Note: the PDK is modified. The flow below ran on ASAP7 with modified .lib files, in which the cells' delays, pin capacitances and power were randomly rescaled. The results are therefore not those of the original ASAP7. The other PDK files (.lef, .gds, wire RC) are unchanged.

[config.mk]
export PLATFORM = asap7
export DESIGN_NAME = usart_rx
export DESIGN_NICKNAME = d
export VERILOG_FILES = /design/src/rtl/usart_pkg.sv /design/src/rtl/usart_rx_sync.sv /design/src/rtl/usart_rx.sv
export SDC_FILE = /design/constraint.sdc
export NUM_CORES = 1
export LEC_CHECK = 0
export BC_NLDM_LIB_FILES = /design/modified/asap7sc7p5t_AO_RVT_FF_nldm_211120.lib /design/modified/asap7sc7p5t_INVBUF_RVT_FF_nldm_220122.lib /design/modified/asap7sc7p5t_OA_RVT_FF_nldm_211120.lib /design/modified/asap7sc7p5t_SIMPLE_RVT_FF_nldm_211120.lib /design/modified/asap7sc7p5t_SEQ_RVT_FF_nldm_220123.lib
export BUFFER_PORTS_ARGS = -buffer_cell BUFx4_ASAP7_75t_R
export CORE_MARGIN = 2.5
export CORE_UTILIZATION = 53
export CORNER = BC
export DETAILED_ROUTE_END_ITERATION = 10
export PLACE_DENSITY = 0.83
export SLEW_MARGIN = 20
export SYNTH_ARGS = -nofsm -noshare
export SYNTH_HDL_FRONTEND = slang
export SYNTH_SLANG_ARGS = --single-unit
[constraint.sdc]
# times in ps, capacitances in fF
create_clock -name CLK -period 995 [get_ports CLK]
set_clock_uncertainty 20 [all_clocks]
set_input_delay 149.25 -clock CLK [delete_from_list [all_inputs] [get_ports CLK]]
set_output_delay 149.25 -clock CLK [all_outputs]
set_load 1 [all_outputs]
[src/rtl/usart_pkg.sv]
`timescale 1ns/1ps
// Shared USART definitions: receiver state encoding, line levels and width helper.
package usart_pkg;

    typedef enum logic [2:0] {
        IDLE      = 3'd0,
        START     = 3'd1,
        DATA      = 3'd2,
        STOP      = 3'd3,
        WAIT_HIGH = 3'd4
    } rx_state_t;

    localparam int   CLKS_PER_BIT_DEFAULT = 16;
    localparam logic LINE_IDLE            = 1'b1;
    localparam logic START_LVL            = 1'b0;

    // Counter width able to hold 0..n-1, never narrower than one bit.
    function automatic int width_of(input int n);
        return (n > 1) ? $clog2(n) : 1;
    endfunction

endpackage

[src/rtl/usart_rx_sync.sv]
`timescale 1ns/1ps
// Two-flop synchroniser for the asynchronous serial line; resets to the idle level
// so a reset never looks like a start edge.
module usart_rx_sync
    import usart_pkg::*;
(
    input  logic clk,
    input  logic rst_n,
    input  logic rx_async,
    output logic rx_sync
);

    logic meta_d, meta_q;
    logic sync_d, sync_q;

    // Next-state of the two synchroniser stages.
    always_comb begin
        meta_d = rx_async;
        sync_d = meta_q;
    end

    // Synchroniser flops, preset to idle level.
    always_ff @(posedge clk or negedge rst_n) begin
        if (!rst_n) begin
            meta_q <= LINE_IDLE;
            sync_q <= LINE_IDLE;
        end else begin
            meta_q <= meta_d;
            sync_q <= sync_d;
        end
    end

    assign rx_sync = sync_q;

endmodule

[src/rtl/usart_rx.sv]
`timescale 1ns/1ps
// 8N1 serial receiver: oversampled start/data/stop detection with a valid/ready
// holding register, framing-error and overrun pulses.
module usart_rx
    import usart_pkg::*;
#(
    parameter int CLKS_PER_BIT = CLKS_PER_BIT_DEFAULT,
    parameter int DATA_BITS    = 8
) (
    input  logic                 CLK,
    input  logic                 CLR_N,
    input  logic                 RX,
    output logic [DATA_BITS-1:0] RX_DATA,
    output logic                 RX_VALID,
    input  logic                 RX_READY,
    output logic                 FRAME_ERR,
    output logic                 OVERRUN,
    output logic                 BUSY
);

    localparam int CW = width_of(CLKS_PER_BIT);
    localparam int IW = width_of(DATA_BITS);

    localparam logic [CW-1:0] CNT_ZERO = CW'(1'b0);
    localparam logic [CW-1:0] CNT_ONE  = CW'(1'b1);
    localparam logic [CW-1:0] CNT_HALF = CW'(CLKS_PER_BIT / 2 - 1);
    localparam logic [CW-1:0] CNT_LAST = CW'(CLKS_PER_BIT - 1);
    localparam logic [IW-1:0] IDX_ZERO = IW'(1'b0);
    localparam logic [IW-1:0] IDX_ONE  = IW'(1'b1);
    localparam logic [IW-1:0] IDX_LAST = IW'(DATA_BITS - 1);

    logic                 rx_s;
    logic                 good_s;
    rx_state_t            state_d, state_q;
    logic [CW-1:0]        cnt_d, cnt_q;
    logic [IW-1:0]        idx_d, idx_q;
    logic [DATA_BITS-1:0] shift_d, shift_q;
    logic [DATA_BITS-1:0] data_d, data_q;
    logic                 valid_d, valid_q;
    logic                 ferr_d, ferr_q;
    logic                 ovr_d, ovr_q;
    logic                 busy_d, busy_q;

    usart_rx_sync u_sync (
        .clk      (CLK),
        .rst_n    (CLR_N),
        .rx_async (RX),
        .rx_sync  (rx_s)
    );

    // Frame FSM, bit timing and holding-register next-state logic.
    always_comb begin
        state_d = state_q;
        cnt_d   = cnt_q;
        idx_d   = idx_q;
        shift_d = shift_q;
        data_d  = data_q;
        valid_d = valid_q;
        ferr_d  = 1'b0;
        ovr_d   = 1'b0;
        good_s  = 1'b0;

        case (state_q)
            IDLE: begin
                if (rx_s == START_LVL) begin
                    state_d = START;
                    cnt_d   = CNT_ZERO;
                end else begin
                    state_d = IDLE;
                end
            end
            START: begin
                if (cnt_q == CNT_HALF) begin
                    cnt_d = CNT_ZERO;
                    idx_d = IDX_ZERO;
                    if (rx_s == START_LVL) begin
                        state_d = DATA;
                    end else begin
                        state_d = IDLE;
                    end
                end else begin
                    cnt_d = cnt_q + CNT_ONE;
                end
            end
            DATA: begin
                if (cnt_q == CNT_LAST) begin
                    cnt_d   = CNT_ZERO;
                    // Line is LSB first, so each new bit enters at the top.
                    shift_d = shift_q >> 1'b1;
                    shift_d[DATA_BITS-1] = rx_s;
                    if (idx_q == IDX_LAST) begin
                        state_d = STOP;
                    end else begin
                        idx_d = idx_q + IDX_ONE;
                    end
                end else begin
                    cnt_d = cnt_q + CNT_ONE;
                end
            end
            STOP: begin
                if (cnt_q == CNT_LAST) begin
                    cnt_d = CNT_ZERO;
                    if (rx_s == LINE_IDLE) begin
                        state_d = IDLE;
                        good_s  = 1'b1;
                    end else begin
                        state_d = WAIT_HIGH;
                        ferr_d  = 1'b1;
                    end
                end else begin
                    cnt_d = cnt_q + CNT_ONE;
                end
            end
            WAIT_HIGH: begin
                if (rx_s == LINE_IDLE) begin
                    state_d = IDLE;
                    cnt_d   = CNT_ZERO;
                end else begin
                    state_d = WAIT_HIGH;
                end
            end
            default: begin
                state_d = IDLE;
                cnt_d   = CNT_ZERO;
            end
        endcase

        // A load coinciding with a read wins and keeps the register full.
        if (good_s) begin
            if (!valid_q || RX_READY) begin
                data_d  = shift_q;
                valid_d = 1'b1;
            end else begin
                ovr_d = 1'b1;
            end
        end else if (valid_q && RX_READY) begin
            valid_d = 1'b0;
        end else begin
            valid_d = valid_q;
        end

        busy_d = (state_d != IDLE);
    end

    // Receiver state and registered outputs.
    always_ff @(posedge CLK or negedge CLR_N) begin
        if (!CLR_N) begin
            state_q <= IDLE;
            cnt_q   <= CNT_ZERO;
            idx_q   <= IDX_ZERO;
            shift_q <= '0;
            data_q  <= '0;
            valid_q <= 1'b0;
            ferr_q  <= 1'b0;
            ovr_q   <= 1'b0;
            busy_q  <= 1'b0;
        end else begin
            state_q <= state_d;
            cnt_q   <= cnt_d;
            idx_q   <= idx_d;
            shift_q <= shift_d;
            data_q  <= data_d;
            valid_q <= valid_d;
            ferr_q  <= ferr_d;
            ovr_q   <= ovr_d;
            busy_q  <= busy_d;
        end
    end

    assign RX_DATA   = data_q;
    assign RX_VALID  = valid_q;
    assign FRAME_ERR = ferr_q;
    assign OVERRUN   = ovr_q;
    assign BUSY      = busy_q;

endmodule

[asap7_excerpts/config.mk]
# Some lines of asap7/config.mk
# A value set with ?= is a default, which the design's own settings replace.
export DONT_USE_CELLS          = *x1p*_ASAP7* *xp*_ASAP7*
export DONT_USE_CELLS          += SDF* ICG*
export IO_PLACER_H             ?= M4
export IO_PLACER_V             ?= M5
export PLACE_DENSITY ?= 0.60
export MIN_ROUTING_LAYER       ?= M2
export MIN_CLK_ROUTING_LAYER   ?= M4
export MAX_ROUTING_LAYER       ?= M7
[asap7_excerpts/tech.lef]
# Some lines of asap7/lef/asap7_tech_1x_201209.lef
LAYER M2
  TYPE ROUTING ;
  DIRECTION HORIZONTAL ;
  WIDTH 0.018 ;
  PITCH 0.045 0.036 ;
END M2
LAYER M3
  TYPE ROUTING ;
  DIRECTION VERTICAL ;
  PITCH 0.036 ;
  WIDTH 0.018 ;
END M3
LAYER M4
  TYPE ROUTING ;
  DIRECTION HORIZONTAL ;
  PITCH 0.048 ;
  WIDTH 0.024 ;
END M4
LAYER M5
  TYPE ROUTING ;
  DIRECTION VERTICAL ;
  PITCH 0.048 ;
  WIDTH 0.024 ;
END M5
LAYER M6
  TYPE ROUTING ;
  DIRECTION HORIZONTAL ;
  PITCH 0.064 ;
  WIDTH 0.032 ;
END M6
LAYER M7
  TYPE ROUTING ;
  DIRECTION VERTICAL ;
  PITCH 0.064 ;
  WIDTH 0.032 ;
  TYPE ROUTING ;
  DIRECTION VERTICAL ;
END M7
# Some lines of asap7/lef/asap7sc7p5t_28_R_1x_220121a.lef
SITE asap7sc7p5t
  CLASS CORE ;
  SIZE 0.054 BY 0.270 ;
END asap7sc7p5t
[asap7_excerpts/setRC.tcl]
# Some lines of asap7/setRC.tcl
# kohm/um and fF/um, for estimates until the routed wires are extracted.
set_layer_rc -layer M2 -resistance 4.62311E-02 -capacitance 1.84542E-01
set_layer_rc -layer M3 -resistance 3.63251E-02 -capacitance 1.53955E-01
set_layer_rc -layer M4 -resistance 2.03083E-02 -capacitance 1.89434E-01
set_layer_rc -layer M5 -resistance 1.93005E-02 -capacitance 1.71593E-01
set_layer_rc -layer M6 -resistance 1.18619E-02 -capacitance 1.76146E-01
set_layer_rc -layer M7 -resistance 1.25311E-02 -capacitance 1.47030E-01
set_wire_rc -signal -resistance 3.23151E-02 -capacitance 1.73323E-01
set_wire_rc -clock -resistance 5.13971E-02 -capacitance 1.44549E-01
[asap7_excerpts/modified/cells.lib]
/* Modified .lib (not the original ASAP7 values) */
/* An excerpt, not the whole library; the values are the modified ones that the flow read. Cells:
   for some kinds of gate, the type with the most instances after synthesis of the first run. It
   also covers part of the worst setup path after layout of the first run. Some of that path's arcs
   have their delay table, with only the index points near the path's slews and loads. The other
   tables are samples, cut to their first index points. Units and nominal conditions, the same in
   each file, are given once. Other cells, attributes and tables are omitted. */
/* /design/modified/asap7sc7p5t_AO_RVT_FF_nldm_211120.lib (modified) */
library (asap7sc7p5t_AO_RVT_FF_nldm_211120) {
  delay_model : table_lookup;
  capacitive_load_unit (1,ff);
  leakage_power_unit : "1pW";
  time_unit : "1ps";
  voltage_unit : "1V";
  nom_voltage : 0.77;
  lu_table_template (delay_template_7x7_x1) {
    variable_1 : input_net_transition;
    variable_2 : total_output_net_capacitance;
  }
  power_lut_template (power_template_7x7_x1) {
    variable_1 : input_transition_time;
    variable_2 : total_output_net_capacitance;
  }
  cell (AOI21x1_ASAP7_75t_R) {
    area : 0.11664;
    leakage_power () {
      value : 45.2439;
    }
    pin (Y) {
      direction : output;
      function : "(!A1 * !B) + (!A2 * !B)";
      timing () {
        related_pin : "A1";
        timing_sense : negative_unate;
        timing_type : combinational;
        cell_rise (delay_template_7x7_x1) {
          index_1 ("5, 10");
          index_2 ("0.36, 0.72, 1.44");
          values ( \
            "8.05699, 9.4559, 12.1213", \
            "9.32627, 10.8814, 13.593" \
          );
        }
      }
      internal_power () {
        related_pin : "B";
        when : "(!A1 * !A2)";
        rise_power (power_template_7x7_x1) {
          index_1 ("5, 10, 20");
          index_2 ("0.36, 0.72, 1.44");
          values ( \
            "0.321552, 0.326286, 0.331206", \
            "0.316141, 0.318767, 0.3234", \
            "0.320343, 0.321283, 0.322969" \
          );
        }
      }
    }
    pin (A1) {
      direction : input;
      capacitance : 1.05382;
    }
    pin (A2) {
      direction : input;
      capacitance : 0.926304;
    }
    pin (B) {
      direction : input;
      capacitance : 1.05538;
    }
  }
}
/* /design/modified/asap7sc7p5t_INVBUF_RVT_FF_nldm_220122.lib (modified) */
library (asap7sc7p5t_INVBUF_RVT_FF_nldm_211120) {
  lu_table_template (delay_template_7x7_x1) {
    variable_1 : input_net_transition;
    variable_2 : total_output_net_capacitance;
  }
  power_lut_template (power_template_7x7_x1) {
    variable_1 : input_transition_time;
    variable_2 : total_output_net_capacitance;
  }
  cell (BUFx3_ASAP7_75t_R) {
    area : 0.08748;
    leakage_power () {
      value : 88.7162;
    }
    pin (Y) {
      direction : output;
      function : "A";
      timing () {
        related_pin : "A";
        timing_sense : positive_unate;
        timing_type : combinational;
        cell_rise (delay_template_7x7_x1) {
          index_1 ("5, 10, 20");
          index_2 ("1.44, 2.88, 5.76");
          values ( \
            "17.2827, 19.7733, 24.0911", \
            "19.5604, 22.0186, 26.32", \
            "23.58, 26.0676, 30.3877" \
          );
        }
      }
    }
    pin (A) {
      direction : input;
      capacitance : 0.589486;
    }
  }
  cell (INVx1_ASAP7_75t_R) {
    area : 0.04374;
    leakage_power () {
      value : 30.3331;
    }
    pin (Y) {
      direction : output;
      function : "!A";
      timing () {
        related_pin : "A";
        timing_sense : negative_unate;
        timing_type : combinational;
        cell_rise (delay_template_7x7_x1) {
          index_1 ("5, 10, 20, 40");
          index_2 ("0.72, 1.44");
          values ( \
            "5.19954, 7.1766", \
            "6.6792, 8.86013", \
            "8.7732, 11.6701", \
            "11.6984, 15.5401" \
          );
        }
      }
      internal_power () {
        related_pin : "A";
        rise_power (power_template_7x7_x1) {
          index_1 ("5, 10");
          index_2 ("0.72, 1.44, 2.88");
          values ( \
            "0.101474, 0.104509, 0.106999", \
            "0.0977022, 0.0995287, 0.101377" \
          );
        }
      }
    }
    pin (A) {
      direction : input;
      capacitance : 0.526461;
    }
  }
}
/* /design/modified/asap7sc7p5t_OA_RVT_FF_nldm_211120.lib (modified) */
library (asap7sc7p5t_OA_RVT_FF_nldm_211120) {
  lu_table_template (delay_template_7x7_x1) {
    variable_1 : input_net_transition;
    variable_2 : total_output_net_capacitance;
  }
  cell (OA21x2_ASAP7_75t_R) {
    area : 0.10206;
    leakage_power () {
      value : 69.8519;
    }
    pin (Y) {
      direction : output;
      function : "(A1 * B) + (A2 * B)";
      timing () {
        related_pin : "A1";
        timing_sense : positive_unate;
        timing_type : combinational;
        cell_rise (delay_template_7x7_x1) {
          index_1 ("5, 10, 20");
          index_2 ("1.44, 2.88");
          values ( \
            "15.3067, 17.7833", \
            "16.737, 19.2141", \
            "19.4792, 21.9308" \
          );
        }
      }
    }
    pin (A1) {
      direction : input;
      capacitance : 0.488502;
    }
    pin (A2) {
      direction : input;
      capacitance : 0.512307;
    }
    pin (B) {
      direction : input;
      capacitance : 0.502694;
    }
  }
}
/* /design/modified/asap7sc7p5t_SIMPLE_RVT_FF_nldm_211120.lib (modified) */
library (asap7sc7p5t_SIMPLE_RVT_FF_nldm_250407) {
  lu_table_template (delay_template_7x7) {
    variable_1 : input_net_transition;
    variable_2 : total_output_net_capacitance;
  }
  cell (AND2x2_ASAP7_75t_R) {
    area : 0.08748;
    cell_leakage_power : 70.3699;
    leakage_power () {
      value : 70.3699;
    }
    pin (Y) {
      direction : output;
      function : "(A * B)";
      timing () {
        related_pin : "A";
        timing_sense : positive_unate;
        timing_type : combinational;
        cell_rise (delay_template_7x7) {
          index_1 ("5, 10");
          index_2 ("1.44, 2.88, 5.76");
          values ( \
            "24.9217, 29.189, 36.5502", \
            "26.5851, 30.8484, 38.1998" \
          );
        }
      }
    }
    pin (A) {
      direction : input;
      capacitance : 0.441111;
    }
    pin (B) {
      direction : input;
      capacitance : 0.450069;
    }
  }
  cell (NAND2x1_ASAP7_75t_R) {
    area : 0.08748;
    cell_leakage_power : 49.6555;
    leakage_power () {
      value : 49.6555;
    }
    pin (Y) {
      direction : output;
      function : "(!A) + (!B)";
      timing () {
        related_pin : "A";
        timing_sense : negative_unate;
        timing_type : combinational;
        cell_rise (delay_template_7x7) {
          index_1 ("5, 10, 20");
          index_2 ("0.72, 1.44, 2.88");
          values ( \
            "9.22838, 11.6111, 16.2427", \
            "11.1788, 13.5758, 18.2389", \
            "14.6302, 17.4822, 22.3292" \
          );
        }
      }
    }
    pin (A) {
      direction : input;
      capacitance : 0.852394;
    }
    pin (B) {
      direction : input;
      capacitance : 0.853634;
    }
  }
  cell (NOR2x1_ASAP7_75t_R) {
    area : 0.08748;
    cell_leakage_power : 27.9825;
    leakage_power () {
      value : 27.9825;
    }
    pin (Y) {
      direction : output;
      function : "(!A * !B)";
      timing () {
        related_pin : "A";
        timing_sense : negative_unate;
        timing_type : combinational;
        cell_rise (delay_template_7x7) {
          index_1 ("5, 10, 20");
          index_2 ("0.72, 1.44, 2.88");
          values ( \
            "9.54156, 12.1981, 17.3939", \
            "11.2554, 13.9967, 19.2186", \
            "13.4634, 16.7318, 22.5341" \
          );
        }
      }
    }
    pin (A) {
      direction : input;
      capacitance : 0.806186;
    }
    pin (B) {
      direction : input;
      capacitance : 0.817101;
    }
  }
  cell (OR3x1_ASAP7_75t_R) {
    area : 0.08748;
    cell_leakage_power : 50.9647;
    leakage_power () {
      value : 50.9647;
    }
    pin (Y) {
      direction : output;
      function : "(A) + (B) + (C)";
    }
    pin (A) {
      direction : input;
      capacitance : 0.542567;
    }
    pin (B) {
      direction : input;
      capacitance : 0.508945;
    }
    pin (C) {
      direction : input;
      capacitance : 0.536402;
    }
  }
  cell (OR3x4_ASAP7_75t_R) {
    area : 0.13122;
    pin (Y) {
      direction : output;
      function : "(A) + (B) + (C)";
      timing () {
        related_pin : "C";
        timing_sense : positive_unate;
        timing_type : combinational;
        cell_fall (delay_template_7x7) {
          index_1 ("80, 160");
          index_2 ("2.88, 5.76, 11.52");
          values ( \
            "73.0746, 78.6347, 87.5091", \
            "87.5282, 93.249, 102.455" \
          );
        }
      }
    }
    pin (A) {
      direction : input;
      capacitance : 0.543191;
    }
    pin (B) {
      direction : input;
      capacitance : 0.509047;
    }
    pin (C) {
      direction : input;
      capacitance : 0.533087;
    }
  }
  cell (OR4x2_ASAP7_75t_R) {
    area : 0.11664;
    pin (Y) {
      direction : output;
      function : "(A) + (B) + (C) + (D)";
      timing () {
        related_pin : "A";
        timing_sense : positive_unate;
        timing_type : combinational;
        cell_fall (delay_template_7x7) {
          index_1 ("40, 80, 160");
          index_2 ("2.88, 5.76");
          values ( \
            "64.729, 73.064", \
            "78.9442, 87.4163", \
            "100.402, 109.06" \
          );
        }
      }
    }
    pin (A) {
      direction : input;
      capacitance : 0.545271;
    }
    pin (B) {
      direction : input;
      capacitance : 0.509595;
    }
    pin (C) {
      direction : input;
      capacitance : 0.507697;
    }
    pin (D) {
      direction : input;
      capacitance : 0.522663;
    }
  }
  cell (OR5x1_ASAP7_75t_R) {
    area : 0.11664;
    pin (Y) {
      direction : output;
      function : "(A) + (B) + (C) + (D) + (E)";
      timing () {
        related_pin : "E";
        timing_sense : positive_unate;
        timing_type : combinational;
        cell_fall (delay_template_7x7) {
          index_1 ("10, 20, 40");
          index_2 ("2.88, 5.76, 11.52");
          values ( \
            "65.0778, 78.669, 102.241", \
            "67.3973, 80.9682, 104.541", \
            "71.2338, 84.8552, 108.441" \
          );
        }
      }
    }
    pin (A) {
      direction : input;
      capacitance : 0.470892;
    }
    pin (B) {
      direction : input;
      capacitance : 0.433657;
    }
    pin (C) {
      direction : input;
      capacitance : 0.431993;
    }
    pin (D) {
      direction : input;
      capacitance : 0.43233;
    }
    pin (E) {
      direction : input;
      capacitance : 0.466169;
    }
  }
  cell (TIEHIx1_ASAP7_75t_R) {
    area : 0.04374;
    cell_leakage_power : 0.536205;
    leakage_power () {
      value : 0.536205;
    }
    pin (H) {
      direction : output;
      function : "1";
    }
  }
  cell (XNOR2x2_ASAP7_75t_R) {
    area : 0.16038;
    cell_leakage_power : 123.492;
    leakage_power () {
      value : 123.492;
    }
    pin (Y) {
      direction : output;
      function : "(A * B) + (!A * !B)";
      timing () {
        related_pin : "A";
        timing_sense : non_unate;
        timing_type : combinational;
        cell_rise (delay_template_7x7) {
          index_1 ("5, 10");
          index_2 ("1.44, 2.88, 5.76");
          values ( \
            "32.5544, 36.1142, 42.5054", \
            "34.3684, 37.9367, 44.3214" \
          );
        }
      }
    }
    pin (A) {
      direction : input;
      capacitance : 1.07142;
    }
    pin (B) {
      direction : input;
      capacitance : 1.0042;
    }
  }
}
/* /design/modified/asap7sc7p5t_SEQ_RVT_FF_nldm_220123.lib (modified) */
library (asap7sc7p5t_SEQ_RVT_FF_nldm_220123) {
  lu_table_template (delay_template_7x7) {
    variable_1 : input_net_transition;
    variable_2 : total_output_net_capacitance;
  }
  power_lut_template (passive_power_template_7x1) {
    variable_1 : input_transition_time;
  }
  cell (DFFASRHQNx1_ASAP7_75t_R) {
    area : 0.37908;
    leakage_power () {
      value : 129.656;
    }
    pin (QN) {
      direction : output;
      function : "IQN";
      timing () {
        related_pin : "CLK";
        timing_sense : non_unate;
        timing_type : rising_edge;
        cell_fall (delay_template_7x7) {
          index_1 ("20, 40");
          index_2 ("2.88, 5.76");
          values ( \
            "86.8685, 103.241", \
            "93.9024, 110.288" \
          );
        }
      }
    }
    pin (CLK) {
      direction : input;
      capacitance : 0.477994;
      internal_power () {
        when : "(!D * !RESETN * !SETN * !QN)";
        rise_power (passive_power_template_7x1) {
          index_1 ("5, 10, 20");
          values ( \
            "0.177285, 0.17472, 0.172235" \
          );
        }
      }
    }
    pin (D) {
      direction : input;
      capacitance : 0.592258;
    }
    pin (RESETN) {
      direction : input;
      capacitance : 0.762764;
    }
    pin (SETN) {
      direction : input;
      capacitance : 1.10624;
    }
    ff (IQN,IQNN) {
      clear : "!SETN";
      clocked_on : "CLK";
      next_state : "!D";
      preset : "!RESETN";
    }
  }
}
The following results are with the modified .lib, not the original.
== Use of the excerpt's cells after synthesis of the first run ==
Cells by type
  DFFASRHQNx1: count 32, total area 12.131 µm²
  INVx1: count 26, total area 1.137 µm²
  AOI21x1: count 19, total area 2.216 µm²
  OA21x2: count 9, total area 0.919 µm²
  AND2x2: count 9, total area 0.787 µm²
  OR3x1: count 8, total area 0.700 µm²
  NAND2x1: count 6, total area 0.525 µm²
  OR4x2: count 3, total area 0.350 µm²
  BUFx3: count 3, total area 0.262 µm²
  NOR2x1: count 3, total area 0.262 µm²
  OR3x4: count 2, total area 0.262 µm²
  OR5x1: count 2, total area 0.233 µm²
  XNOR2x2: count 1, total area 0.160 µm²
  TIEHIx1: count 1, total area 0.044 µm²
  other types (15): count 25, total area 2.974 µm²
  total: count 149, total area 22.964 µm²

== Cell delays on the worst setup path of the routed design of the first run ==
Extracted parasitics: loads include the wires, and delays are computed at the effective capacitance, not at the whole load.
Launch
  path type: flip-flop to flip-flop
  clock arrival at the launching flip-flop: 54.7 ps
Arc by arc
  DFFASRHQNx1: arc CLK to QN, edges rise to fall, wire delay to the input 0.0 ps, input transition 29.6 ps, load capacitance 4.31 fF, cell delay 98.2 ps, arrival at the output 152.9 ps
  OR4x2: arc A to Y, edges fall to fall, wire delay to the input 0.3 ps, input transition 60.0 ps, load capacitance 4.55 fF, cell delay 76.5 ps, arrival at the output 229.7 ps
  OR5x1: arc E to Y, edges fall to fall, wire delay to the input 0.5 ps, input transition 34.8 ps, load capacitance 8.15 fF, cell delay 93.1 ps, arrival at the output 323.3 ps
  OR3x4: arc C to Y, edges fall to fall, wire delay to the input 0.3 ps, input transition 82.6 ps, load capacitance 0.61 fF, cell delay 69.2 ps, arrival at the output 392.8 ps
  INVx1: arc A to Y, edges fall to rise, wire delay to the input 0.0 ps, input transition 19.2 ps, load capacitance 0.65 fF, cell delay 8.3 ps, arrival at the output 401.2 ps
At the end point
  arrival: 401.2 ps
  data required time: 1009.5 ps
  path slack: 608.2 ps

The following results are with the modified .lib, not the original.
==> results of run 1 <==
[state kept, by name (all words and copies together), names as in the netlist, 3 cells and up]
name     flops
shift_q      8
idx_q        3
state_q      3
cnt_q        4
RX_DATA      8
[layout by cell type, fill, tap and decap left out, types with 5 or more instances in the layout]
cell	Yosys	routed
AND2x2_ASAP7_75t_R	9	9
DFFASRHQNx1_ASAP7_75t_R	32	32
INVx1_ASAP7_75t_R	26	26
OA21x2_ASAP7_75t_R	9	9
TIEHIx1_ASAP7_75t_R	1	32
OR3x1_ASAP7_75t_R	8	8
NAND2x1_ASAP7_75t_R	6	6
BUFx2_ASAP7_75t_R	1	5
AOI21x1_ASAP7_75t_R	19	19
BUFx4_ASAP7_75t_R	0	15
[synthesized netlist by cell type (3+ instances only)]
| cell | instances | share of area, % |
|---|---|---|
| OA211x2_ASAP7_75t_R | 3 | 1.5 |
| AO21x1_ASAP7_75t_R | 3 | 1.1 |
| AND2x2_ASAP7_75t_R | 9 | 3.4 |
| NOR2x1_ASAP7_75t_R | 3 | 1.1 |
| OR4x2_ASAP7_75t_R | 3 | 1.5 |
| OA21x2_ASAP7_75t_R | 9 | 4.0 |
| INVx1_ASAP7_75t_R | 26 | 5.0 |
| OAI21x1_ASAP7_75t_R | 3 | 1.5 |
| BUFx3_ASAP7_75t_R | 3 | 1.1 |
| NAND2x1_ASAP7_75t_R | 6 | 2.3 |
| DFFASRHQNx1_ASAP7_75t_R | 32 | 53 |
| OR3x1_ASAP7_75t_R | 8 | 3.0 |
| AOI21x1_ASAP7_75t_R | 19 | 9.7 |
[through the flow]
step / total power [mW] / hold WS (ps) / util (%)
6_report: 0.108 / 29.3 / 66.9
5_1_grt: 0.114 / 30.1 / 66.9
4_1_cts: 0.109 / 29.3 / 66.9
3_5_place_dp: 0.0877 / 28.9 / 65.5
3_3_place_gp: 0.0860 / 29.0 / 65.5
2_1_floorplan: 0.0792 / 28.6 / -
[report_power, final]
group / leakage, nW / internal [mW] / total [mW] / switching [mW]
clock network: 0.266 / 0.00703 / 0.0213 / 0.0143
registers: 2.45 / 0.0305 / 0.0458 / 0.0153
logic: 6.74 / 0.0213 / 0.0413 / 0.0200
total: 9.45 / 0.0588 / 0.108 / 0.0495
[layout make-up]
class,instances,area (um^2)
fillers,198,13.4
inverters,26,1.14
repair buffers,15,1.53
multi-input cells,84,9.03
tie cells,32,1.40
well taps,46,1.34
flip-flops and latches,32,12.1
clock buffers,7,0.598
[per-layer routing]
metal | vias up | track usage (%)
M7 | - | 0
M6 | 0 | 0
M5 | 0 | 0.965
M4 | 10 | 1.77
M3 | 79 | 6.24
M2 | 808 | 7.44
M1 | 557 | -
[worst max-delay path by stage]
stage                     startpoint  endpoint
final                       cnt_q[1]   OVERRUN
after global placement      cnt_q[1]   OVERRUN
after floorplan             cnt_q[1]   OVERRUN
after global routing        cnt_q[1]   OVERRUN
after CTS                   cnt_q[1]   OVERRUN
after detailed placement    cnt_q[1]   OVERRUN
[cell families (layout without fill, tap and decap cells)]
kind of cell    Yosys count  after routing  synth area share [%]
simple gates             42             42                  18.2
other cells               1             32                 0.190
xor+xnor                  1              1                 0.698
flops                    32             32                  52.8
buf+inv                  32             48                  7.68
compound gates           41             41                  20.4
==> metrics.log, run 1 <==
INFO  metric tritoncts = done
INFO  metric die_x = 11.6 um
INFO  metric cell_family_with_most_cp_delay = simple AND/OR/NAND/NOR gates
INFO  metric m2_length = 142 um
INFO  metric drt.antenna.violating_nets = 0
INFO  metric timing.final.setup_violations = 0
INFO  metric timing.hold.worst.start = u_sync.meta_q
INFO  metric critPathMaxStageDelay = 98 ps
INFO  metric cts.repair_timing.setup_buffer_count = 0
INFO  metric hold_violations = 0
INFO  metric regToRegStartpoint = cnt_q[1]
INFO  metric ir_drop = approximately 0.0014 V
INFO  metric detailedRoute.firstPassIterationCount = 2
INFO  metric gpl.final_weighted_congestion = 0.496
INFO  metric core_area = 40.6 um^2
INFO  metric synth_area_per_cell = ~0.15 um^2
INFO  metric rsz0062_at_grt = false
INFO  metric drc = 0
INFO  metric cts_inserted_buffers = 5
INFO  metric clock_path_buffers = 2
INFO  metric floorplan.io_pins = 16
INFO  metric iteration_0_drc_markers = 28
INFO  metric rrSetupSlack = ~610 ps
INFO  metric h-tree-depth = 2
INFO  metric status = complete, no violations
INFO  metric dieHeight = 11.6 um
INFO  metric worstSetupPathType = reg -> reg
INFO  metric holdPathEnd = u_sync.rx_sync
INFO  metric rows = 23
INFO  metric pwr_density_cell = around 4000 mW/mm^2
INFO  metric design_area = 27.2 um^2
INFO  metric timing.critical_path.arrival = around 400 ps
INFO  metric worst-slew-pin-transition = around 110 ps
INFO  metric ordered_list_of_cells_on_the_worst_path = OR4x2 -> OR5x1 -> OR3x4 -> INVx1
INFO  metric wirelength_routed = 362 um
INFO  metric total_of_hold_buffers_inserted_after_clock_tree_synthesis = 0
INFO  metric highest-signal-layer = M5
INFO  metric final_critical_path_setup_slack = about 610 ps
INFO  metric timing.critical_path.buf_inv = 1
INFO  metric dp_worst_setup_slack = 617 ps
INFO  metric numPlacedInstances = 235
INFO  metric pin_count_of_the_biggest_net_entering_global_routing = 33
INFO  metric cts.clk_slew.worst_paths = 30 ps
INFO  metric m3WireLength = 179 um
INFO  metric synthCells = 149
INFO  metric hpwl_dp = 280 um
INFO  metric postCtsResizedCells = 0
INFO  metric routed_via_density = about 6.0
INFO  metric final_layout_size_suffix_gt1_share = between 20% and 30%
INFO  metric clock-sinks = 32
INFO  metric synth_top_flop_cell = DFFASRHQNx1_ASAP7_75t_R
INFO  metric dieArea = roughly 130 um^2
INFO  metric diodes = 0
INFO  metric finalNonFillerCells = 242
INFO  metric crit-reg2reg-capture = OVERRUN
INFO  metric cp.depth = 4
INFO  metric ys_types = 29
INFO  metric route.m4.wl = a little over 30 um
INFO  metric rr_worst_depth = 4
INFO  metric vias_in_the_first_global_route = 1320
INFO  metric asyncSetResetFlopFracSynth = 100%
INFO  metric critPathMaxFanout = 11
INFO  metric yosys_warnings = 1
INFO  metric netlist_area = 23.0 um^2
INFO  metric portBuffers = 15
INFO  metric critical_path_required = 1009 ps
INFO  metric grt_overflow_total = 0
INFO  metric relSlewSlack = between 60% and 70%
INFO  metric area.growth.synth_to_final = 18.3%
INFO  metric clock_tree.root_cell = BUFx2_ASAP7_75t_R
INFO  metric min-delay-path-class = reg -> reg
INFO  metric grt_first_pass_wirelength = 595 um
INFO  metric globalRouteTotalUtil = 3.36%
INFO  metric drt-wirelength-per-cell = 1.50 um
INFO  metric dr_total_vias = approximately 1500
INFO  metric cap_violations = 0
INFO  metric worst_setup_path_start_kind = register
INFO  metric setup_total_negative_slack = 0 ps
INFO  metric holdPathStages = 1
INFO  metric layout.nets = 200
INFO  metric synth_register_bits = 32
INFO  metric final_max_slew_viol_count = 0
INFO  metric final_period_minus_worst_setup_slack = 387 ps
INFO  metric critPathCaptureType = register
INFO  metric cell_with_the_biggest_individual_delay_on_the_critical_path = DFFASRHQNx1_ASAP7_75t_R
INFO  metric worst_skew_pair.late_latency = between 50 and 60 ps
INFO  metric period_share = 38.9%
INFO  metric initial_core_utilization = between 50% and 60%
INFO  metric fmax = ~2600 MHz
INFO  metric total_leakage_power = about 9.4 nW
INFO  metric postPlaceCellArea = 26.6 um^2
INFO  metric seq_area_frac_synth = 52.8%
(Power assumes the default switching activity.)
==> run 2, diff against run 1 <==
==> constraint.sdc (replaced) <==
# times in ps, capacitances in fF
create_clock -name CLK -period 400 [get_ports CLK]
set_clock_uncertainty 20 [all_clocks]
set_input_delay 60 -clock CLK [delete_from_list [all_inputs] [get_ports CLK]]
set_output_delay 60 -clock CLK [all_outputs]
set_load 1 [all_outputs]
The following results are with the modified .lib, not the original.
==> metrics.log, run 2 (same netlist as run 1, synthesis figures left out) <==
INFO  metric status = complete, no violations
INFO  metric numPlacedInstances = approximately 240
INFO  metric fmax = between 2000 and 3000 MHz
INFO  metric core_area = 40.6 um^2
INFO  metric area.growth.synth_to_final = 21.1%
INFO  metric design_area = 27.8 um^2
INFO  metric most-common-layout-cells = DFFASRHQNx1_ASAP7_75t_R (32), TIEHIx1_ASAP7_75t_R (32), INVx1_ASAP7_75t_R (26), AOI21x1_ASAP7_75t_R (19), BUFx4_ASAP7_75t_R (15)
INFO  metric clock-sinks = 32
INFO  metric rsz0062_at_grt = false
INFO  metric cellInternalPower = 0.147 mW
INFO  metric floorplan.io_pins = 16
INFO  metric final_max_slew_viol_count = 0
INFO  metric postCtsResizedCells = 0
INFO  metric clock_tree.root_cell = BUFx2_ASAP7_75t_R
INFO  metric grt_first_pass_wirelength = ~630 um
INFO  metric clock_path_buffers = 2
INFO  metric routed_via_density = 5.93
INFO  metric worst-slew-pin-transition = between 100 and 150 ps
INFO  metric rr_worst_depth = 5
INFO  metric postPlaceCellArea = around 27 um^2
INFO  metric min-delay-path-class = in -> reg
INFO  metric critical-path-top-cell-by-count = OR4x2_ASAP7_75t_R
INFO  metric final_layout_size_suffix_gt1_share = 29.8%
INFO  metric gpl.final_weighted_congestion = 0.498
INFO  metric final_period_minus_worst_setup_slack = approximately 350 ps
INFO  metric layout.nets = 208
INFO  metric pin_count_of_the_biggest_net_entering_global_routing = 33
INFO  metric h-tree-depth = 2
INFO  metric relSlewSlack = 67.9%
INFO  metric critPathMaxStageDelay = between 90 and 100 ps
INFO  metric diodes = 0
INFO  metric setup_total_negative_slack = 0 ps
INFO  metric holdPathStages = 3
INFO  metric drc = 0
INFO  metric cap_violations = 0
INFO  metric comb_power_share = 38.3%
INFO  metric dr_total_vias = around 1500
INFO  metric cell_with_the_biggest_individual_delay_on_the_critical_path = DFFASRHQNx1_ASAP7_75t_R
INFO  metric worstSetupPathType = reg -> reg
INFO  metric die_x = ~12 um
INFO  metric worst_skew_pair.late_latency = 55 ps
INFO  metric netSwitchingFraction = 45.9%
INFO  metric critical_path_required = 418 ps
INFO  metric drt.antenna.violating_nets = 0
INFO  metric cts_inserted_buffers = 5
INFO  metric grt_overflow_total = 0
INFO  metric timing.critical_path.arrival = approximately 370 ps
INFO  metric critPathMaxFanout = 9
INFO  metric ordered_list_of_cells_on_the_worst_path = OR4x2 -> OR4x2 -> BUFx3 -> NAND2x1 -> OA21x2
INFO  metric iteration_0_drc_markers = 90
INFO  metric cts.clk_slew.worst_paths = 30 ps
INFO  metric dieArea = 134 um^2
INFO  metric cts.repair_timing.setup_buffer_count = 0
INFO  metric total_leakage_power = 9.92 nW
INFO  metric pwr_density_cell = 9770 mW/mm^2
INFO  metric critPathCaptureType = register
INFO  metric initial_core_utilization = ~57%
INFO  metric clock_power_share = approximately 20%
INFO  metric hold_violations = 0
INFO  metric timing.critical_path.buf_inv = 1
INFO  metric worst_setup_path_start_kind = register
INFO  metric hpwl_dp = 293 um
INFO  metric timing.final.setup_violations = 0
INFO  metric number_of_fillers_in_the_final_layout = 209
INFO  metric seq_power_share = 41.9%
INFO  metric period_share = ~88%
INFO  metric wirelength_routed = 376 um
INFO  metric tritoncts = done
INFO  metric vias_in_the_first_global_route = 1371
INFO  metric dieHeight = 11.6 um
INFO  metric portBuffers = 15
INFO  metric cell_family_with_most_cp_delay = simple AND/OR/NAND/NOR gates
INFO  metric cp.depth = 5
INFO  metric drt-wirelength-per-cell = 1.50 um
INFO  metric total_of_hold_buffers_inserted_after_clock_tree_synthesis = 4
INFO  metric rows = 23
INFO  metric finalNonFillerCells = ~250
INFO  metric globalRouteTotalUtil = 3.53%
INFO  metric power.net_switching = roughly 0.12 mW
INFO  metric ir_drop = 0.00357 V
INFO  metric detailedRoute.firstPassIterationCount = 3
==> run 2: cell types whose count changed in the layout (fill, tap and decap cells not counted) <==
cell / delta
BUFx3_ASAP7_75t_R: +3
BUFx2_ASAP7_75t_R: +7
BUFx4f_ASAP7_75t_R: -1
==> run 2: per-layer routing <==
metal  wire (um)  global-route usage (%)
M7             0                       0
M2           149                    8.13
M3           186                    6.62
M4            33                    1.68
M5             7                   0.754
M6             0                       0
==> run 2: layout make-up <==
| type | instances | area (um^2) | share of cell area [%] |
|---|---|---|---|
| tie cells | 32 | 1.40 | 5.03 |
| inverters | 26 | 1.14 | 4.09 |
| well taps | 46 | 1.34 | 4.82 |
| flip-flops and latches | 32 | 12.1 | 43.6 |
| clock buffers | 8 | 0.627 | 2.25 |
| repair buffers | 23 | 2.16 | 7.76 |
| multi-input cells | 84 | 9.03 | 32.4 |
==> run 2: worst paths after layout <==
check                              startpoint             end  slack (ps)
worst min-delay path                 RX_READY        RX_VALID           6
min in group asynchronous               CLR_N      state_q[1]          18
worst min register to register  u_sync.meta_q  u_sync.rx_sync          30
max in group asynchronous               CLR_N   u_sync.meta_q         276
worst max-delay path                 cnt_q[1]      shift_q[7]          49
worst max register to register       cnt_q[1]      shift_q[7]          49
==> run 2: worst register-to-register path: stages (launching register included) <==
cell,delay [ps]
DFFASRHQNx1_ASAP7_75t_R,98
OR4x2_ASAP7_75t_R,78
OR4x2_ASAP7_75t_R,67
BUFx3_ASAP7_75t_R,40
NAND2x1_ASAP7_75t_R,14
OA21x2_ASAP7_75t_R,17
==> run 2: power groups by stage <==
| stage | registers, mW | logic (mW) | clock network, mW |
|---|---|---|---|
| after global placement | 0.114 | 0.100 | 0 |
| after CTS | 0.114 | 0.105 | 0.0549 |
| final | 0.114 | 0.104 | 0.0538 |
| after floorplan | 0.102 | 0.0948 | 0 |
| after detailed placement | 0.115 | 0.104 | 0 |
| after global routing | 0.117 | 0.111 | 0.0582 |
==> run 2: per-stage QoR <==
step	util, %	setup WS, ps	hold WS [ps]	total power [mW]
after CTS	68.4	52.7	0.950	0.273
after floorplan	-	74.9	-3.85	0.197
after global routing	68.6	41.0	4.37	0.286
final	68.6	48.6	6.34	0.272
after detailed placement	66.1	57.4	29.7	0.219
after global placement	66.1	64.0	29.3	0.214
==> run 3, diff against run 2 <==
--- a/config.mk
+++ b/config.mk
@@ -5,6 +5,7 @@
 export SDC_FILE = /design/constraint.sdc
 export NUM_CORES = 1
 export LEC_CHECK = 0
+export ABC_AREA = 1
 export BC_NLDM_LIB_FILES = /design/modified/asap7sc7p5t_AO_RVT_FF_nldm_211120.lib /design/modified/asap7sc7p5t_INVBUF_RVT_FF_nldm_220122.lib /design/modified/asap7sc7p5t_OA_RVT_FF_nldm_211120.lib /design/modified/asap7sc7p5t_SIMPLE_RVT_FF_nldm_211120.lib /design/modified/asap7sc7p5t_SEQ_RVT_FF_nldm_220123.lib
 export BUFFER_PORTS_ARGS = -buffer_cell BUFx4_ASAP7_75t_R
 export CORE_MARGIN = 2.5
The following results are with the modified .lib, not the original.
==> metrics.log, run 3 <==
INFO  metric status = complete, no violations
INFO  metric comb_power_share = 46.6%
INFO  metric clock-sinks = 32
INFO  metric pwr_density_cell = 8480 mW/mm^2
INFO  metric rrSetupSlack = approximately 98 ps
INFO  metric setup_total_negative_slack = 0 ps
INFO  metric iteration_0_drc_markers = 26
INFO  metric hpwl_dp = 296 um
INFO  metric critical-path-top-cell-by-count = NOR2x2_ASAP7_75t_R
INFO  metric synth_top_flop_cell = DFFASRHQNx1_ASAP7_75t_R
INFO  metric netSwitchingFraction = 55.7%
INFO  metric cts_inserted_buffers = 5
INFO  metric initial_core_utilization = 57.2%
INFO  metric synth_register_bits = 32
INFO  metric yosys_warnings = 1
INFO  metric ir_drop = 0.00159 V
INFO  metric tritoncts = done
INFO  metric route.m4.wl = 33 um
INFO  metric postCtsResizedCells = 0
INFO  metric dieHeight = 11.9 um
INFO  metric timing.critical_path.arrival = 315 ps
INFO  metric clock_path_buffers = 2
INFO  metric setup.worst_path.start = state_q[2]
INFO  metric min-delay-path-class = in -> async
INFO  metric mostFrequentLayoutCell = INVx1_ASAP7_75t_R
INFO  metric grt_first_pass_wirelength = 644 um
INFO  metric die_x = around 12 um
INFO  metric diodes = 0
INFO  metric pin_count_of_the_biggest_net_entering_global_routing = 26
INFO  metric area.sequential = about 12 um^2
INFO  metric most-common-layout-cells = INVx1_ASAP7_75t_R (33), DFFASRHQNx1_ASAP7_75t_R (32), TIEHIx1_ASAP7_75t_R (32), NAND2x1_ASAP7_75t_R (31), OAI21x1_ASAP7_75t_R (26)
INFO  metric globalRouteTotalUtil = 3.58%
INFO  metric most_frequently_used_cell_type_in_the_post_synthesis_netlist = INVx1_ASAP7_75t_R
INFO  metric ys_types = 24
INFO  metric h-tree-depth = 2
INFO  metric power.net_switching = about 0.14 mW
INFO  metric ordered_list_of_cells_on_the_worst_path = INVx5 -> NOR2x2 -> NAND2x2 -> NOR2x2 -> NAND3x2 -> NAND2x1 -> OAI21x1
INFO  metric rows = 24
INFO  metric gpl.final_weighted_congestion = 0.497
INFO  metric cts.clk_slew.worst_paths = approximately 31 ps
INFO  metric yosysTopAreaCell = DFFASRHQNx1_ASAP7_75t_R
INFO  metric final.hold.worst_slack = 5.32 ps
INFO  metric drt-wirelength-per-cell = 1.40 um
INFO  metric clock_tree.root_cell = BUFx2_ASAP7_75t_R
INFO  metric critPathCaptureType = register
INFO  metric final_layout_size_suffix_gt1_share = 19.8%
INFO  metric routed_via_density = 5.39
INFO  metric vias_in_the_first_global_route = 1442
INFO  metric timing.final.setup_violations = 0
INFO  metric drc = 0
INFO  metric critical_path_required = 414 ps
INFO  metric synth_area_per_cell = 0.150 um^2
INFO  metric drt.antenna.violating_nets = 0
INFO  metric asyncSetResetFlopFracSynth = 100%
INFO  metric worst_setup_path_start_kind = register
INFO  metric worst_skew_pair.late_latency = 55 ps
INFO  metric fraction_of_the_core_area_covered_by_cells_at_the_end_of_the_flow = 67.2%
INFO  metric cp.depth = 7
INFO  metric netlist_area = 25.4 um^2
INFO  metric layout.nets = 225
INFO  metric worst-slew-pin-transition = 113 ps
INFO  metric area.growth.synth_to_final = 17.6%
INFO  metric worstSetupEndpoint = RX_DATA[5]
INFO  metric period_share = 75.4%
INFO  metric m2_length = 133 um
INFO  metric rr_worst_depth = 7
INFO  metric finalNonFillerCells = 270
INFO  metric synthCells = roughly 170
INFO  metric grt_overflow_total = 0
INFO  metric core_area = 44.4 um^2
INFO  metric hold_violations = 0
INFO  metric seq_power_share = 31.8%
INFO  metric floorplan.io_pins = 16
INFO  metric regToRegStartpoint = state_q[2]
INFO  metric m3WireLength = 200 um
INFO  metric yosys-top-cells-area = DFFASRHQNx1_ASAP7_75t_R (48%), OAI21x1_ASAP7_75t_R (12%), NAND2x1_ASAP7_75t_R (11%)
INFO  metric final_max_slew_viol_count = 0
INFO  metric detailedRoute.firstPassIterationCount = 2
INFO  metric critPathMaxStageDelay = roughly 120 ps
INFO  metric relSlewSlack = 64.7%
INFO  metric critPathMaxFanout = 16
INFO  metric fin_total_pwr = 0.253 mW
INFO  metric synth.cells.most_frequent = INVx1_ASAP7_75t_R (33), DFFASRHQNx1_ASAP7_75t_R (32), NAND2x1_ASAP7_75t_R (31), OAI21x1_ASAP7_75t_R (26), AO21x1_ASAP7_75t_R (8)
INFO  metric worstSetupPathType = reg -> reg
INFO  metric clock_power_share = between 20% and 30%
INFO  metric final_period_minus_worst_setup_slack = between 300 and 400 ps
INFO  metric crit-reg2reg-capture = RX_DATA[5]
INFO  metric portBuffers = 15
INFO  metric dr_total_vias = around 1500
INFO  metric cap_violations = 0
INFO  metric multiInputGateArea = about 11 um^2
INFO  metric cellInternalPower = between 0.1 and 0.15 mW
INFO  metric timing.critical_path.buf_inv = 1
INFO  metric total_leakage_power = 9.32 nW
INFO  metric seq_area_frac_synth = ~48%
INFO  metric numPlacedInstances = 257
INFO  metric number_of_fillers_in_the_final_layout = 235
INFO  metric netlist.area_leader.share = between 40% and 50%
INFO  metric rsz0062_at_grt = false
INFO  metric wirelength_routed = 378 um
INFO  metric cts.repair_timing.setup_buffer_count = 0
INFO  metric total_of_hold_buffers_inserted_after_clock_tree_synthesis = 5
INFO  metric fmax = about 3300 MHz
INFO  metric cell_with_the_biggest_individual_delay_on_the_critical_path = DFFASRHQNx1_ASAP7_75t_R
INFO  metric cell_family_with_most_cp_delay = flip-flops
INFO  metric dieArea = 142 um^2
run 3: cell count changes in the layout (fill, tap and decap cells not counted), sizes merged, moves of 9 or more:
cell,delta
AND2,-9
AOI21,-19
INV,+11
NAND2,+29
OAI21,+23
OR3,-10
run 3: per-layer routing:
metal | vias to the layer above | global-route usage, % | share of wire (%)
M7 | - | 0 | 0
M6 | 0 | 0 | 0
M5 | 0 | 1.29 | 3.2
M4 | 13 | 1.67 | 8.7
M3 | 55 | 7.27 | 53
M2 | 802 | 7.15 | 35
M1 | 586 | - | -
run 3: metrics by stage:
stage	worst slack, ps	instance area [um^2]
global route	87.8	29.9
detailed placement	109	28.9
global placement	111	28.9
floorplan	132	26.8
CTS	99.8	29.9
finish	98.4	29.9
run 3: worst min-delay path by stage:
stage | slack [ps] | endpoint | depth (start not counted)
5_1_grt | 2 | RX_DATA[5] | 3
3_5_place_dp | 30 | u_sync.rx_sync | 1
4_1_cts | 3 | RX_DATA[5] | 3
2_1_floorplan | -4 | u_sync.meta_q | 0
6_report | 5 | shift_q[5] | 3
3_3_place_gp | 29 | u_sync.rx_sync | 1
run 3: cell type report:
class / count / share of cell area [%]
clock buffers: 6 / 1.61
inverters: 35 / 5.47
clock inverters: 2 / 0.488
repair buffers: 20 / 6.35
well taps: 48 / 4.69
flip-flops and latches: 32 / 40.6
multi-input cells: 95 / 36.1
tie cells: 32 / 4.69
run 3: worst reg2reg max path, delay by kind of cell, from the launching register on:
family                 cells  stage delay (ps)
and+or+nand+nor            5              119
DFF                        1              116
buffers and inverters      1               17
AOI/OAI and AO/OA          1                8
run 3: power by group through the flow:
stage | Combinational [mW] | Sequential, mW | Clock [mW]
after floorplan | 0.112 | 0.0764 | 0
after global placement | 0.117 | 0.0822 | 0
after detailed placement | 0.118 | 0.0822 | 0
after CTS | 0.119 | 0.0809 | 0.0560
after global routing | 0.126 | 0.0824 | 0.0591
final | 0.118 | 0.0806 | 0.0546
run 3: kinds of logic after synthesis:
family	share of synthesized area, %
buffers and inverters	9.64
AO/OA/AOI/OAI	17.2
flip-flops	47.8
XOR/XNOR	1.26
AND/OR/NAND/NOR	23.9
other	0.172
